==> src/rtl/uart_pkg.sv <==
// Constants and state encoding shared by the UART transmitter and receiver.
package uart_pkg;

   localparam int unsigned UART_DATA_BITS  = 8;
   localparam logic        UART_IDLE_LEVEL = 1'b1;

   typedef enum logic [2:0] {
      StIdle,
      StStart,
      StData,
      StParity,
      StStop
   } uart_state_e;

   // Baud counter width; never zero so CLKS_PER_BIT=1 still gets a legal vector.
   function automatic int unsigned uart_cnt_width(input int unsigned clks);
      return (clks > 1) ? $clog2(clks) : 1;
   endfunction

endpackage

==> src/rtl/uart_baud_gen.sv <==
// Bit-period counter: counts 0..CLKS_PER_BIT-1 while enabled, strobing bit_end_o on the last count.
module uart_baud_gen
   import uart_pkg::*;
#(
   parameter int unsigned CLKS_PER_BIT = 1
) (
   input  logic clk_i,
   input  logic rst_ni,
   input  logic en_i,
   input  logic clear_i,
   output logic bit_end_o
);

   localparam int unsigned    CntW   = uart_cnt_width(CLKS_PER_BIT);
   localparam logic [CntW-1:0] CntMax = CntW'(CLKS_PER_BIT - 1);

   logic [CntW-1:0] cnt_q, cnt_d;
   logic            at_max;

   assign at_max    = (cnt_q == CntMax);
   assign bit_end_o = en_i && at_max;

   always_comb begin
      cnt_d = cnt_q;
      if (clear_i || !en_i || at_max) begin
         cnt_d = '0;
      end else begin
         cnt_d = cnt_q + CntW'(1);
      end
   end

   always_ff @(posedge clk_i or negedge rst_ni) begin
      if (!rst_ni) begin
         cnt_q <= '0;
      end else begin
         cnt_q <= cnt_d;
      end
   end

endmodule

==> src/rtl/uart_tx.sv <==
// UART transmitter, 8N1 LSB-first with valid/ready byte input.
// Define UART_TX_PARITY_EN to insert a parity bit (8E1/8O1, sense set by PARITY_ODD).
module uart_tx
   import uart_pkg::*;
#(
   parameter int unsigned CLKS_PER_BIT = 1,
   parameter bit          PARITY_ODD   = 1'b0
) (
   input  logic                      clk,
   input  logic                      reset,
   input  logic [UART_DATA_BITS-1:0] data_in,
   input  logic                      tx_valid,
   output logic                      tx_ready,
   output logic                      tx,
   output logic                      tx_busy,
   output logic                      tx_done
);

   uart_state_e               state_q;
   logic [UART_DATA_BITS-1:0] shift_q;
   logic [2:0]                bit_idx_q;
   logic                      tx_q;
   logic                      ready_q;
   logic                      done_q;
   logic                      accept;
   logic                      baud_en;
   logic                      bit_end;

`ifdef UART_TX_PARITY_EN
   logic parity_q;
`else
   logic unused_parity_odd;
   assign unused_parity_odd = PARITY_ODD;
`endif

   assign accept  = tx_valid && ready_q;
   assign baud_en = (state_q != StIdle);

   uart_baud_gen #(
      .CLKS_PER_BIT(CLKS_PER_BIT)
   ) u_baud (
      .clk_i    (clk),
      .rst_ni   (reset),
      .en_i     (baud_en),
      .clear_i  (accept),
      .bit_end_o(bit_end)
   );

   // tx_q is loaded with the level of the upcoming bit so the line changes right at the edge.
   always_ff @(posedge clk or negedge reset) begin
      if (!reset) begin
         state_q   <= StIdle;
         shift_q   <= '0;
         bit_idx_q <= '0;
         tx_q      <= UART_IDLE_LEVEL;
         ready_q   <= 1'b1;
         done_q    <= 1'b0;
`ifdef UART_TX_PARITY_EN
         parity_q  <= 1'b0;
`endif
      end else begin
         done_q <= 1'b0;
         unique case (state_q)
            StIdle: begin
               tx_q <= UART_IDLE_LEVEL;
               if (accept) begin
                  shift_q   <= data_in;
                  bit_idx_q <= '0;
                  tx_q      <= ~UART_IDLE_LEVEL;
                  ready_q   <= 1'b0;
                  state_q   <= StStart;
`ifdef UART_TX_PARITY_EN
                  parity_q  <= (^data_in) ^ PARITY_ODD;
`endif
               end
            end
            StStart: begin
               if (bit_end) begin
                  state_q <= StData;
                  tx_q    <= shift_q[0];
               end
            end
            StData: begin
               if (bit_end) begin
                  if (bit_idx_q == 3'(UART_DATA_BITS - 1)) begin
`ifdef UART_TX_PARITY_EN
                     state_q <= StParity;
                     tx_q    <= parity_q;
`else
                     state_q <= StStop;
                     tx_q    <= UART_IDLE_LEVEL;
`endif
                  end else begin
                     shift_q   <= shift_q >> 1;
                     tx_q      <= shift_q[1];
                     bit_idx_q <= bit_idx_q + 3'd1;
                  end
               end
            end
`ifdef UART_TX_PARITY_EN
            StParity: begin
               if (bit_end) begin
                  state_q <= StStop;
                  tx_q    <= UART_IDLE_LEVEL;
               end
            end
`endif
            StStop: begin
               if (bit_end) begin
                  state_q <= StIdle;
                  tx_q    <= UART_IDLE_LEVEL;
                  ready_q <= 1'b1;
                  done_q  <= 1'b1;
               end
            end
            default: begin
               state_q <= StIdle;
               tx_q    <= UART_IDLE_LEVEL;
               ready_q <= 1'b1;
            end
         endcase
      end
   end

   assign tx       = tx_q;
   assign tx_ready = ready_q;
   assign tx_busy  = !ready_q;
   assign tx_done  = done_q;

endmodule

==> config.mk <==
export PLATFORM = ihp-sg13g2
export DESIGN_NAME = uart_tx
export DESIGN_NICKNAME = d
export VERILOG_FILES = /design/src/rtl/uart_pkg.sv /design/src/rtl/uart_baud_gen.sv /design/src/rtl/uart_tx.sv
export SDC_FILE = /design/constraint.sdc
export NUM_CORES = 1
export LEC_CHECK = 0
export BUFFER_PORTS_ARGS = -buffer_cell sg13g2_buf_2
export CAP_MARGIN = 40
export CORE_MARGIN = 25
export CORE_UTILIZATION = 30
export CTS_CLUSTER_DIAMETER = 120
export DETAILED_ROUTE_END_ITERATION = 10
export PLACE_DENSITY = 0.52
export SKIP_CTS_REPAIR_TIMING = 1
export SYNTH_ARGS = -nofsm -noshare
export SYNTH_HDL_FRONTEND = slang
export SYNTH_HIERARCHICAL = 1
export SYNTH_SLANG_ARGS = --single-unit
==> constraint.sdc <==
create_clock -name clk -period 3.8 [get_ports clk]
set_input_delay 0.95 -clock clk [delete_from_list [all_inputs] [get_ports clk]]
set_output_delay 0.95 -clock clk [all_outputs]
set_load 0.005 [all_outputs]
After elaboration in Yosys (flattened, before gate mapping)

Index checks and enable logic that the tools add are counted.

Bitwise logic cells: 2
$add $sub $neg: 2
Multiplexer cells: 25
Reductions and logical operators: 14
Equal/unequal tests: 10

Operators with widths:

| operator                                                        | number |
|---|---|
| 3-bit 2-to-1 mux                                                | 8 |
| 8-bit 2-to-1 mux                                                | 3 |
| 8-bit case mux with 2 select lines                              | 1 |
| 3-bit case mux with 4 select lines                              | 1 |
| 2-bit != test, second input constant                            | 5 |
| 1-bit 2-to-1 mux                                                | 9 |
| 3-bit == test, second input constant                            | 2 |
| 3-bit case mux with 2 select lines                              | 1 |
| 3-bit AND reduction                                             | 2 |
| 5-bit AND reduction                                             | 1 |
| 1-bit case mux with 4 select lines                              | 1 |
| 4-bit AND reduction                                             | 1 |
| 3-bit by 1-bit adder with 3-bit output, second input constant   | 1 |
| 3-bit by 1-bit == test with 1-bit output, second input constant | 1 |
| 3-bit by 2-bit == test with 1-bit output, second input constant | 1 |
| 3-bit logical NOT                                               | 1 |
| 1-bit case mux with 3 select lines                              | 1 |
| 3-bit nonzero test                                              | 1 |
| 1-bit logical AND                                               | 2 |
| 1-bit logical NOT                                               | 2 |
| 1-bit logical OR                                                | 2 |
| 2-bit by 1-bit != test with 1-bit output, second input constant | 1 |
| 1-bit inverter                                                  | 2 |
| 2-bit nonzero test                                              | 1 |
| 2 further kinds                                                 | 2 |

Output and inout bits: 4
Register bits: 18
Logic and storage cells: 60
Input port bits: 11

Depth between registers and ports, before layout

Gate-level depths: netlist of the first run.

Depth after elaboration: 5
Mapped depth: 9
Depth with buffers taken out: 6

By module

The synthesis of the first run kept the hierarchy.

By module, submodules not included:

| module        | sequential area each (um^2) | times used | area an instance (um^2) | cells an instance |
|---|---|---|---|---|
| uart_tx       | 832.8                       | 1          | 1687.4                  | 87 |
| uart_baud_gen | 0.0                         | 1          | 7.3                     | 1 |

Worst setup path before layout of the first run

No wires, ideal clock.

Path type: input to register
From: input tx_valid
To: register shift_q[1]
Arrival: 1.500 ns
Data required time: 3.678 ns
Slack: 2.178 ns
Stages: 4
Path buffers: 0
Library setup time: 0.122 ns
Cells stage by stage: nor2b_2 -> and3_2 -> a21oi_2 -> mux2_1

Cells in the longest elaborated chain, start to end: 3

RTL lines:

| element                                            | RTL line      | RTL |
|---|---|---|
| start: declaration                                 | uart_tx.sv:12 | `input logic tx_valid,` |
| 1-bit logical AND                                  | uart_tx.sv:36 | `assign accept = tx_valid && ready_q;` |
| 2-bit by 1-bit != test with 1-bit output (no line) | -             |  |
| 4-bit AND reduction (no line)                      | -             |  |
| end signal: assignment                             | uart_tx.sv:67 | `shift_q <= data_in;` |
| end signal: assignment                             | uart_tx.sv:94 | `shift_q <= shift_q >> 1;` |
| end: declaration                                   | uart_tx.sv:20 | `logic [UART_DATA_BITS-1:0] shift_q;` |

No other way between the ends.
A chain may end at the register's enable or synchronous reset.

Final worst setup path of the first run

From: input tx_valid
To: register shift_q[3]

Cells in the longest elaborated chain, start to end: 3

RTL lines:

| element                                            | RTL line      | RTL |
|---|---|---|
| 1-bit logical AND                                  | uart_tx.sv:36 |  |
| net accept                                         | uart_tx.sv:25 | `logic accept;` |
| 2-bit by 1-bit != test with 1-bit output (no line) | -             |  |
| 4-bit AND reduction (no line)                      | -             |  |

The timed path passes the listed nets, and every way through them passes these cells.

==> qor.csv, run 1 <==
stage,metric,value,unit
status,outcome,"finished, final reports clean",
grt,grt_pass1_wl,4.744,mm
worst_hold_path,min_path_type,reg2reg,
floorplan,core_region_area,5343,sq um
routing,vias_per_cell,5.982,
worst_setup_path,worst_r2r_startpoint,state_q[2],
routing,drt-initial-drc-count,70,
sta,slew_headroom,90.92,%
routing,firstDrtPassIters,4,
placement,portBuffers,14,
routing,drt_wl_total,2.733,mm
floorplan,die_w,125.2,um
worst_setup_path,max_stage_delay,190,ps
sta,finClkSkew,2.082,ps
worst_setup_path,r2r_end,shift_q[3],
sta,drv_fanout,0,
synthesis,synth_cell_types,24,
routing,wl_metal2,1.375,mm
grt,grt.overflow.total,0,
layout,drive_gt1_share,23.01,%
floorplan,rows,19,
sta,holdWs,313.7,ps
routing,vias,676,
floorplan,dieArea,15670,sq um
sta,finalHoldViolCount,0,
sta,rsz0062_at_grt,no,
worst_setup_path,endpoint_kind,register,
sta,tightest_slew,227.7,ps
layout,area_delta_synth_final,11.14,%
worst_hold_path,min_to,bit_idx_q[2],
floorplan,nWellTaps,0,
power,powerDensity,180.6,nW/um^2
sta,finalSetupViolations,0,
synthesis,synth_top_cell_area_share,49.14,%
routing,metal4_length,21,um
sta,period_share,43.53,%
clock_tree,clk_latency,180,ps
power,leakage,222.8,nW
run,maxCapViolCount,0,
worst_setup_path,r2r_cells,7,
routing,postRouteAntennaNets,0,
grt,grt_pass1_vias,742,
worst_setup_path,critPathBufInv,2,
layout,nets,123,
layout,fin_util,35.25,%
worst_setup_path,crit_slowest_cell,and3_2,
clock_tree,numClockSinks,17,
grt,grtUsageTotal,2.753,%
synthesis,avgSynthCellArea,19.26,sq um
sta,fin_tns_setup,0,ps
synthesis,seq_area_frac_synth,49.14,%
worst_hold_path,hold_start,bit_idx_q[2],
worst_setup_path,required,3870,ps
placement,dp_hpwl,2.162,mm
clock_tree,clk_path_buf_depth,2,
synthesis,synth_top_area_cell,dfrbpq_1,
floorplan,start_util,31.71,%
sta,fin_crit,1654,ps
clock_tree,numCtsBuffers,5,
floorplan,die_h,125.2,um
worst_setup_path,cp_top_family,simple AND/OR/NAND/NOR gates,
synthesis,synth_cells,88,
synthesis,yosys_warnings,4,
floorplan,io_pins,15,
grt,grt_max_degree,9,
worst_hold_path,min_delay_path_depth,2,
clock_tree,cts_tree,built,
synthesis,syn_nets,99,
sta,max_freq,0.6046,GHz
worst_setup_path,worstSetupStartpointType,input port,
worst_setup_path,rrSetupSlack,2560,ps
routing,dr_wl_metal3,1.337,mm
synthesis,ys_ff_latch,17,
worst_setup_path,cp_max_fo,8,
routing,drc,0,
grt,antenna_found_initial,0,
routing,wl_per_cell,24.19,um
sta,slew_viol_final,0,
clock_tree,cts_max_level,2,
worst_setup_path,crit_chain,"buf_2, nor2b_2, and3_2, a21oi_2, buf_1, mux2_1",
layout,diodes,0,
synthesis,ys_top_cells_by_area,"dfrbpq_1 (49%), mux2_1 (17%), buf_8 (4.2%), o21ai_1 (3.7%), a21oi_1 (2.1%)",
worst_setup_path,timing.setup.critical_path_class,in2reg,
synthesis,syn_area,1695,sq um
clock_tree,cts-root-buf,buf_4,
placement,place_congestion,0.4752,
power,ir_drop,0.002904,V
worst_setup_path,cp.arrival,1720,ps
clock_tree,clk_pin_slew,40,ps
-- how the worst max path moves through the flow --
stage,start,to,cells past startpoint
after detailed placement,tx_valid,shift_q[3],6
after CTS,tx_valid,shift_q[3],6
after global routing,tx_valid,shift_q[6],6
after floorplan,tx_valid,shift_q[1],4
final,tx_valid,shift_q[3],6
after global placement,tx_valid,shift_q[2],6
-- flip-flops by register name, summed over array words and instances (netlist names) --
| register | flops |
|---|---|
| tx_ready | 1 |
| tx_done | 1 |
| tx | 1 |
| shift_q | 8 |
| state_q | 3 |
| bit_idx_q | 3 |
-- final cells by class --
class,count,area (sq um)
Fill cell,357,3460
Multi-Input combinational cell,60,743.9
Sequential cell,17,832.8
Timing Repair Buffer,22,185.1
Inverter,6,32.66
Clock buffer,5,72.58
Clock inverter,3,16.33
-- synth_stat cells --
master and count:
buf_1 2, nor2_2 1, a21oi_2 1, nand3_1 4
a21oi_1 4, buf_8 3, and3_1 2, nor3_2 1
nor3_1 3, nand2b_1 3, nor2_1 5, dfrbpq_1 17
a21o_1 2, inv_1 6, o21ai_1 7, and2_1 2
xor2_1 1, nand2_2 2, nor2b_2 1, or3_1 1
and3_2 1, nand3b_1 1, mux2_1 16, a221oi_1 2
-- cell usage in the layout (no fill, tap or decap), types with 2 or more instances in the layout --
cell type  count
buf_2         14
and3_1         2
buf_4          5
o21ai_1        7
a221oi_1       2
a21o_1         2
nor2_1         5
inv_1          9
mux2_1        16
nor3_1         3
a21oi_1        4
nand2_2        2
dfrbpq_1      17
and2_1         2
nand3_1        4
buf_1          8
nand2b_1       3
-- routing by layer --
layer   global-route usage, %  vias to the layer above  share of wire (%)
Metal2                  6.298                      298                 50
Metal1                      -                      370                  -
Metal4                      0                        0               0.77
Metal5                      0                        -                  0
Metal3                  4.859                        8                 49
-- cell families after synthesis --
group / share of synthesized area, %
xor gates and xnor gates: 0.8565
DFF: 49.14
muxes: 17.13
buffers and inverters: 6.959
AOI/OAI and AO/OA: 9.957
and+or+nand+nor: 15.95
-- power breakdown --
group / total [W] / internal, W / switching, W
combinational: 0.00000874 / 0.00000491 / 0.00000382
clock: 0.0000930 / 0.0000506 / 0.0000422
sequential: 0.000238 / 0.000238 / 0
-- tightest hold or removal path, stage by stage, from the launching register on --
cell and delay (ps):
dfrbpq_1 200, a21oi_1 50, nor2_1 30
-- through the flow --
| step | worst slack [ps] | instances | total power, W | area (sq um) |
|---|---|---|---|---|
| after global routing | 2091 | 113 | 0.0003530 | 1883 |
| after global placement | 1967 | 105 | 0.0002498 | 1794 |
| after CTS | 2145 | 113 | 0.0003433 | 1883 |
| final | 2146 | 113 | 0.0003402 | 1883 |
| after floorplan | 2178 | 88 | 0.0002438 | 1695 |
| after detailed placement | 1949 | 105 | 0.0002499 | 1794 |
Note: power is estimated with default switching activity, not from simulation.
==> inputs of run 2 (changes only) <==
--- a/config.mk
+++ b/config.mk
@@ -11,7 +11,7 @@
 export CORE_UTILIZATION = 30
 export CTS_CLUSTER_DIAMETER = 120
 export DETAILED_ROUTE_END_ITERATION = 10
-export PLACE_DENSITY = 0.52
+export PLACE_DENSITY = 0.53
 export SKIP_CTS_REPAIR_TIMING = 1
 export SYNTH_ARGS = -nofsm -noshare
 export SYNTH_HDL_FRONTEND = slang
==> constraint.sdc (replaced) <==
create_clock -name clk -period 1.42 [get_ports clk]
set_input_delay 0.355 -clock clk [delete_from_list [all_inputs] [get_ports clk]]
set_output_delay 0.355 -clock clk [all_outputs]
set_load 0.005 [all_outputs]
==> qor.csv, run 2 (synthesis gave the netlist of run 1 again) <==
stage,metric,value,unit
status,outcome,"finished, final reports clean",
layout,multi_input_area,743.9,sq um
sta,drv_fanout,0,
worst_setup_path,cp_max_fo,8,
sta,slew_headroom,90.67,%
clock_tree,cts-root-buf,buf_4,
floorplan,die_w,125.2,um
worst_setup_path,timing.setup.critical_path_class,reg2reg,
power,combPwrFrac,2.6,%
layout,nets,123,
sta,tightest_slew,234.0,ps
grt,grt_pass1_wl,4.356,mm
sta,fin_crit,1245,ps
worst_setup_path,crit_slowest_cell,dfrbpq_1,
power,powerDensity,479.5,nW/um^2
clock_tree,cts_tree,built,
routing,drt_wl_total,2.778,mm
clock_tree,numClockSinks,17,
sta,finalHoldViolCount,0,
power,p_int,0.0007867,W
floorplan,start_util,31.71,%
sta,finClkSkew,2.226,ps
placement,portBuffers,14,
floorplan,io_pins,15,
placement,dpl_worst_slack,155.7,ps
layout,diodes,0,
run,maxCapViolCount,0,
sta,rsz0062_at_grt,no,
worst_setup_path,critPathBufInv,1,
routing,wl_per_cell,24.58,um
sta,slew_viol_final,0,
layout,largest_reg_flops,8,
worst_setup_path,crit_chain,"nor2_2, nand2b_1, nand2_2, nor3_2, a21oi_2, buf_1, mux2_1",
layout,layout.area.seq,832.8,sq um
clock_tree,clk_latency,180,ps
sta,fin_tns_setup,0,ps
sta,max_freq,0.8032,GHz
layout,area_delta_synth_final,11.14,%
placement,placed_area,1794,sq um
worst_setup_path,cp.arrival,1310,ps
worst_setup_path,endpoint_kind,register,
routing,vias,703,
layout,drive_gt1_share,23.01,%
layout,layout_common_cells,"dfrbpq_1 (17), mux2_1 (16), buf_2 (14)",
floorplan,core_region_area,5343,sq um
power,ir_drop,0.002690,V
routing,drt-initial-drc-count,48,
routing,postRouteAntennaNets,0,
layout,largest-register,shift_q,
worst_setup_path,max_stage_delay,230,ps
power,power,0.0009030,W
power,switching_share,12.86,%
routing,firstDrtPassIters,4,
sta,fin_ws,175.0,ps
clock_tree,clk_path_buf_depth,2,
clock_tree,clk_pin_slew,40,ps
sta,period_share,87.68,%
floorplan,die_h,125.2,um
grt,grt_max_degree,9,
power,switching_power,0.0001162,W
clock_tree,cts_max_level,2,
power,leakage,223.9,nW
worst_hold_path,min_path_type,reg2reg,
clock_tree,numCtsBuffers,5,
routing,drc,0,
grt,grt.overflow.total,0,
grt,antenna_found_initial,0,
worst_setup_path,cp_top_family,simple AND/OR/NAND/NOR gates,
routing,vias_per_cell,6.221,
grt,grt_pass1_vias,719,
layout,layout_commonest_cell,dfrbpq_1,
power,clkPwrFrac,26.7,%
floorplan,dieArea,15670,sq um
sta,finalSetupViolations,0,
layout,largestRegisters,"shift_q: 8 flops, bit_idx_q: 3 flops, state_q: 3 flops",
floorplan,nWellTaps,0,
worst_setup_path,worstSetupStartpointType,register,
worst_setup_path,required,1490,ps
grt,grtUsageTotal,2.586,%
floorplan,rows,19,
placement,place_congestion,0.4784,
placement,dp_hpwl,2.112,mm
layout,n_fill_cell,356,
layout,design_area,1883,sq um
power,p_seq_share,70.7,%
[run 2: cell counts in the layout (fill, tap and decap cells not counted)]
No cell type changed its count.
[run 2: area by class of cell]
class | count | share of cell area [%]
repair buffers | 22 | 9.827
inverters | 6 | 1.734
flip-flops and latches | 17 | 44.22
multi-input cells | 60 | 39.50
clock inverters | 3 | 0.8671
clock buffers | 5 | 3.854
[run 2: final timing paths]
check	start	slack, ps	endpoint	cells past startpoint
worst max-delay path	state_q[2]	170	shift_q[3]	7
worst min-delay path	shift_q[0]	310	shift_q[0]	1
worst max register to register	state_q[2]	170	shift_q[3]	7
worst min register to register	shift_q[0]	310	shift_q[0]	1
max in group asynchronous	reset	760	state_q[1]	2
min in group asynchronous	reset	360	bit_idx_q[0]	1
[run 2: layer usage]
| metal | up-vias | global-route usage [%] | wire length [um] |
|---|---|---|---|
| Metal5 | - | 0 | 0 |
| Metal4 | 0 | 0 | 98 |
| Metal3 | 17 | 4.859 | 1400 |
| Metal2 | 316 | 5.529 | 1278 |
| Metal1 | 370 | - | - |
[run 2: stage by stage]
stage               util, %  hold WS [ps]  cells
floorplan                 -         279.8     88
global placement      33.58         301.9    105
detailed placement    33.58         309.0    105
CTS                   35.25         319.6    113
global route          35.25         325.8    113
finish                35.25         314.4    113
[run 2: power groups by stage]
stage	Sequential (W)	Combinational [W]	Clock, W
after floorplan	0.000646	0.00000666	0
after global placement	0.000645	0.0000232	0
after detailed placement	0.000645	0.0000233	0
after CTS	0.000638	0.0000237	0.000252
after global routing	0.000637	0.0000255	0.000275
final	0.000638	0.0000232	0.000242
==> inputs of run 3 (changes only) <==
--- a/config.mk
+++ b/config.mk
@@ -5,15 +5,17 @@
 export SDC_FILE = /design/constraint.sdc
 export NUM_CORES = 1
 export LEC_CHECK = 0
+export ABC_CLOCK_PERIOD_IN_PS = 1420
 export BUFFER_PORTS_ARGS = -buffer_cell sg13g2_buf_2
 export CAP_MARGIN = 40
-export CORE_MARGIN = 25
-export CORE_UTILIZATION = 30
+export CORE_AREA = 25 25 88 91
 export CTS_CLUSTER_DIAMETER = 120
 export DETAILED_ROUTE_END_ITERATION = 10
-export PLACE_DENSITY = 0.53
+export DIE_AREA = 0 0 113 116
+export PLACE_DENSITY = 0.71
 export SKIP_CTS_REPAIR_TIMING = 1
 export SYNTH_ARGS = -nofsm -noshare
 export SYNTH_HDL_FRONTEND = slang
 export SYNTH_HIERARCHICAL = 1
 export SYNTH_SLANG_ARGS = --single-unit
+export TNS_END_PERCENT = 5
==> qor.csv, run 3 (synthesis gave the netlist of run 1 again) <==
stage,metric,value,unit
power,powerDensity,454.1,nW/um^2
grt,grtUsageTotal,3.162,%
worst_setup_path,worst_r2r_startpoint,state_q[0],
worst_setup_path,cp_top_family,simple AND/OR/NAND/NOR gates,
clock_tree,clk_path_buf_depth,2,
grt,antenna_found_initial,0,
routing,postRouteAntennaNets,0,
sta,fin_crit,1230,ps
layout,layout_commonest_cell,buf_2,
floorplan,nWellTaps,0,
clock_tree,clk_pin_slew,60,ps
worst_setup_path,cp-startpoint,state_q[0],
layout,largest_reg_flops,8,
floorplan,rows,17,
worst_setup_path,required,1490,ps
placement,dp_hpwl,2.060,mm
worst_setup_path,cp_max_fo,8,
placement,place_congestion,0.4918,
sta,max_freq,0.8131,GHz
placement,dpl_worst_slack,169.5,ps
worst_setup_path,r2r_end,shift_q[6],
worst_hold_path,min_path_type,reg2reg,
placement,portBuffers,14,
sta,finalSetupViolations,0,
grt,grt_max_degree,9,
worst_setup_path,crit_end,shift_q[6],
worst_setup_path,cp.arrival,1300,ps
worst_setup_path,r2r_cells,7,
layout,largestRegisters,"shift_q: 8 flops, bit_idx_q: 3 flops, state_q: 3 flops",
floorplan,io_pins,15,
worst_setup_path,crit_slowest_cell,dfrbpq_1,
clock_tree,cts_max_level,2,
layout,nets,123,
sta,period_share,86.61,%
grt,grt_pass1_vias,775,
worst_setup_path,timing.setup.critical_path_class,reg2reg,
placement,dp.cells,105,
clock_tree,clk_latency,190,ps
sta,holdWs,292.8,ps
sta,finClkSkew,5.650,ps
routing,drt_wl_total,2.615,mm
layout,drive_gt1_share,23.01,%
worst_setup_path,worstSetupStartpointType,register,
routing,drt-initial-drc-count,50,
sta,fin_tns_setup,0,ps
sta,slew_viol_final,0,
sta,fin_ws,190.2,ps
floorplan,die_h,116,um
power,leakage,142.1,nW
layout,final_cells,113,
routing,drc,0,
sta,tightest_slew,225.9,ps
routing,vias_per_cell,6.150,
floorplan,dieArea,13110,sq um
sta,rsz0062_at_grt,no,
clock_tree,numCtsBuffers,5,
worst_setup_path,cp.depth,7,
run,maxCapViolCount,0,
floorplan,core_region_area,4010,sq um
clock_tree,numClockSinks,17,
power,ir_drop,0.003806,V
grt,grt_pass1_wl,4.550,mm
worst_setup_path,endpoint_kind,register,
worst_setup_path,max_stage_delay,240,ps
sta,slew_headroom,90.99,%
worst_setup_path,crit_chain,"nor2_2, nand2b_1, nand2_2, nor3_2, a21oi_2, buf_1, mux2_1",
clock_tree,cts-root-buf,buf_2,
routing,vias,695,
layout,layout_common_cells,"buf_2 (19), dfrbpq_1 (17), mux2_1 (16)",
layout,area_delta_synth_final,9.529,%
routing,firstDrtPassIters,4,
routing,wl_per_cell,23.14,um
layout,fin_util,46.29,%
floorplan,die_w,113,um
worst_setup_path,critPathBufInv,1,
layout,largest-register,shift_q,
grt,grt.overflow.total,0,
sta,drv_fanout,0,
sta,finalHoldViolCount,0,
worst_setup_path,rrSetupSlack,190,ps
layout,diodes,0,
status,outcome,"finished, final reports clean",
floorplan,start_util,42.26,%
clock_tree,cts_tree,built,
-- run 3: routing by layer --
| metal | up-vias | routed length [um] | part of all wire, % | GRT usage (%) |
|---|---|---|---|---|
| Metal3 | 15 | 1309 | 50 | 5.375 |
| Metal2 | 314 | 1238 | 47 | 7.278 |
| Metal4 | 0 | 66 | 2.5 | 0.1758 |
| Metal1 | 366 | - | - | - |
| Metal5 | - | 0 | 0 | 0 |
-- run 3: stage by stage --
stage | cell area [sq um] | power (W)
2_1_floorplan | 1695 | 0.0006523
3_3_place_gp | 1794 | 0.0006678
3_5_place_dp | 1794 | 0.0006681
4_1_cts | 1856 | 0.0008486
5_1_grt | 1856 | 0.0008738
6_report | 1856 | 0.0008428
-- run 3: worst min path at each step --
stage,from,endpoint,cells past startpoint
after global routing,reset,shift_q[5],1
after floorplan,bit_idx_q[2],bit_idx_q[2],2
final,state_q[2],state_q[1],1
after global placement,state_q[2],state_q[1],1
after CTS,state_q[2],state_q[1],1
after detailed placement,state_q[2],state_q[1],1
-- run 3: layout make-up --
class,count,area [sq um]
fillers,239,2154
flip-flops and latches,17,832.8
multi-input cells,60,743.9
repair buffers,22,185.1
clock buffers,5,45.36
inverters,6,32.66
clock inverters,3,16.33
-- run 3: where the power goes --
part / total (W) / switching, W / internal [W]
sequential: 0.000635 / 0 / 0.000635
combinational: 0.0000226 / 0.00000944 / 0.0000131
clock: 0.000185 / 0.000109 / 0.0000762
-- run 3: worst register-to-register path: cells and delay by family (launching register included) --
| kind | cells | stage delay, ps |
|---|---|---|
| compound gates | 1 | 70 |
| buf+inv | 1 | 210 |
| flops | 1 | 240 |
| mux | 1 | 210 |
| simple gates | 4 | 380 |
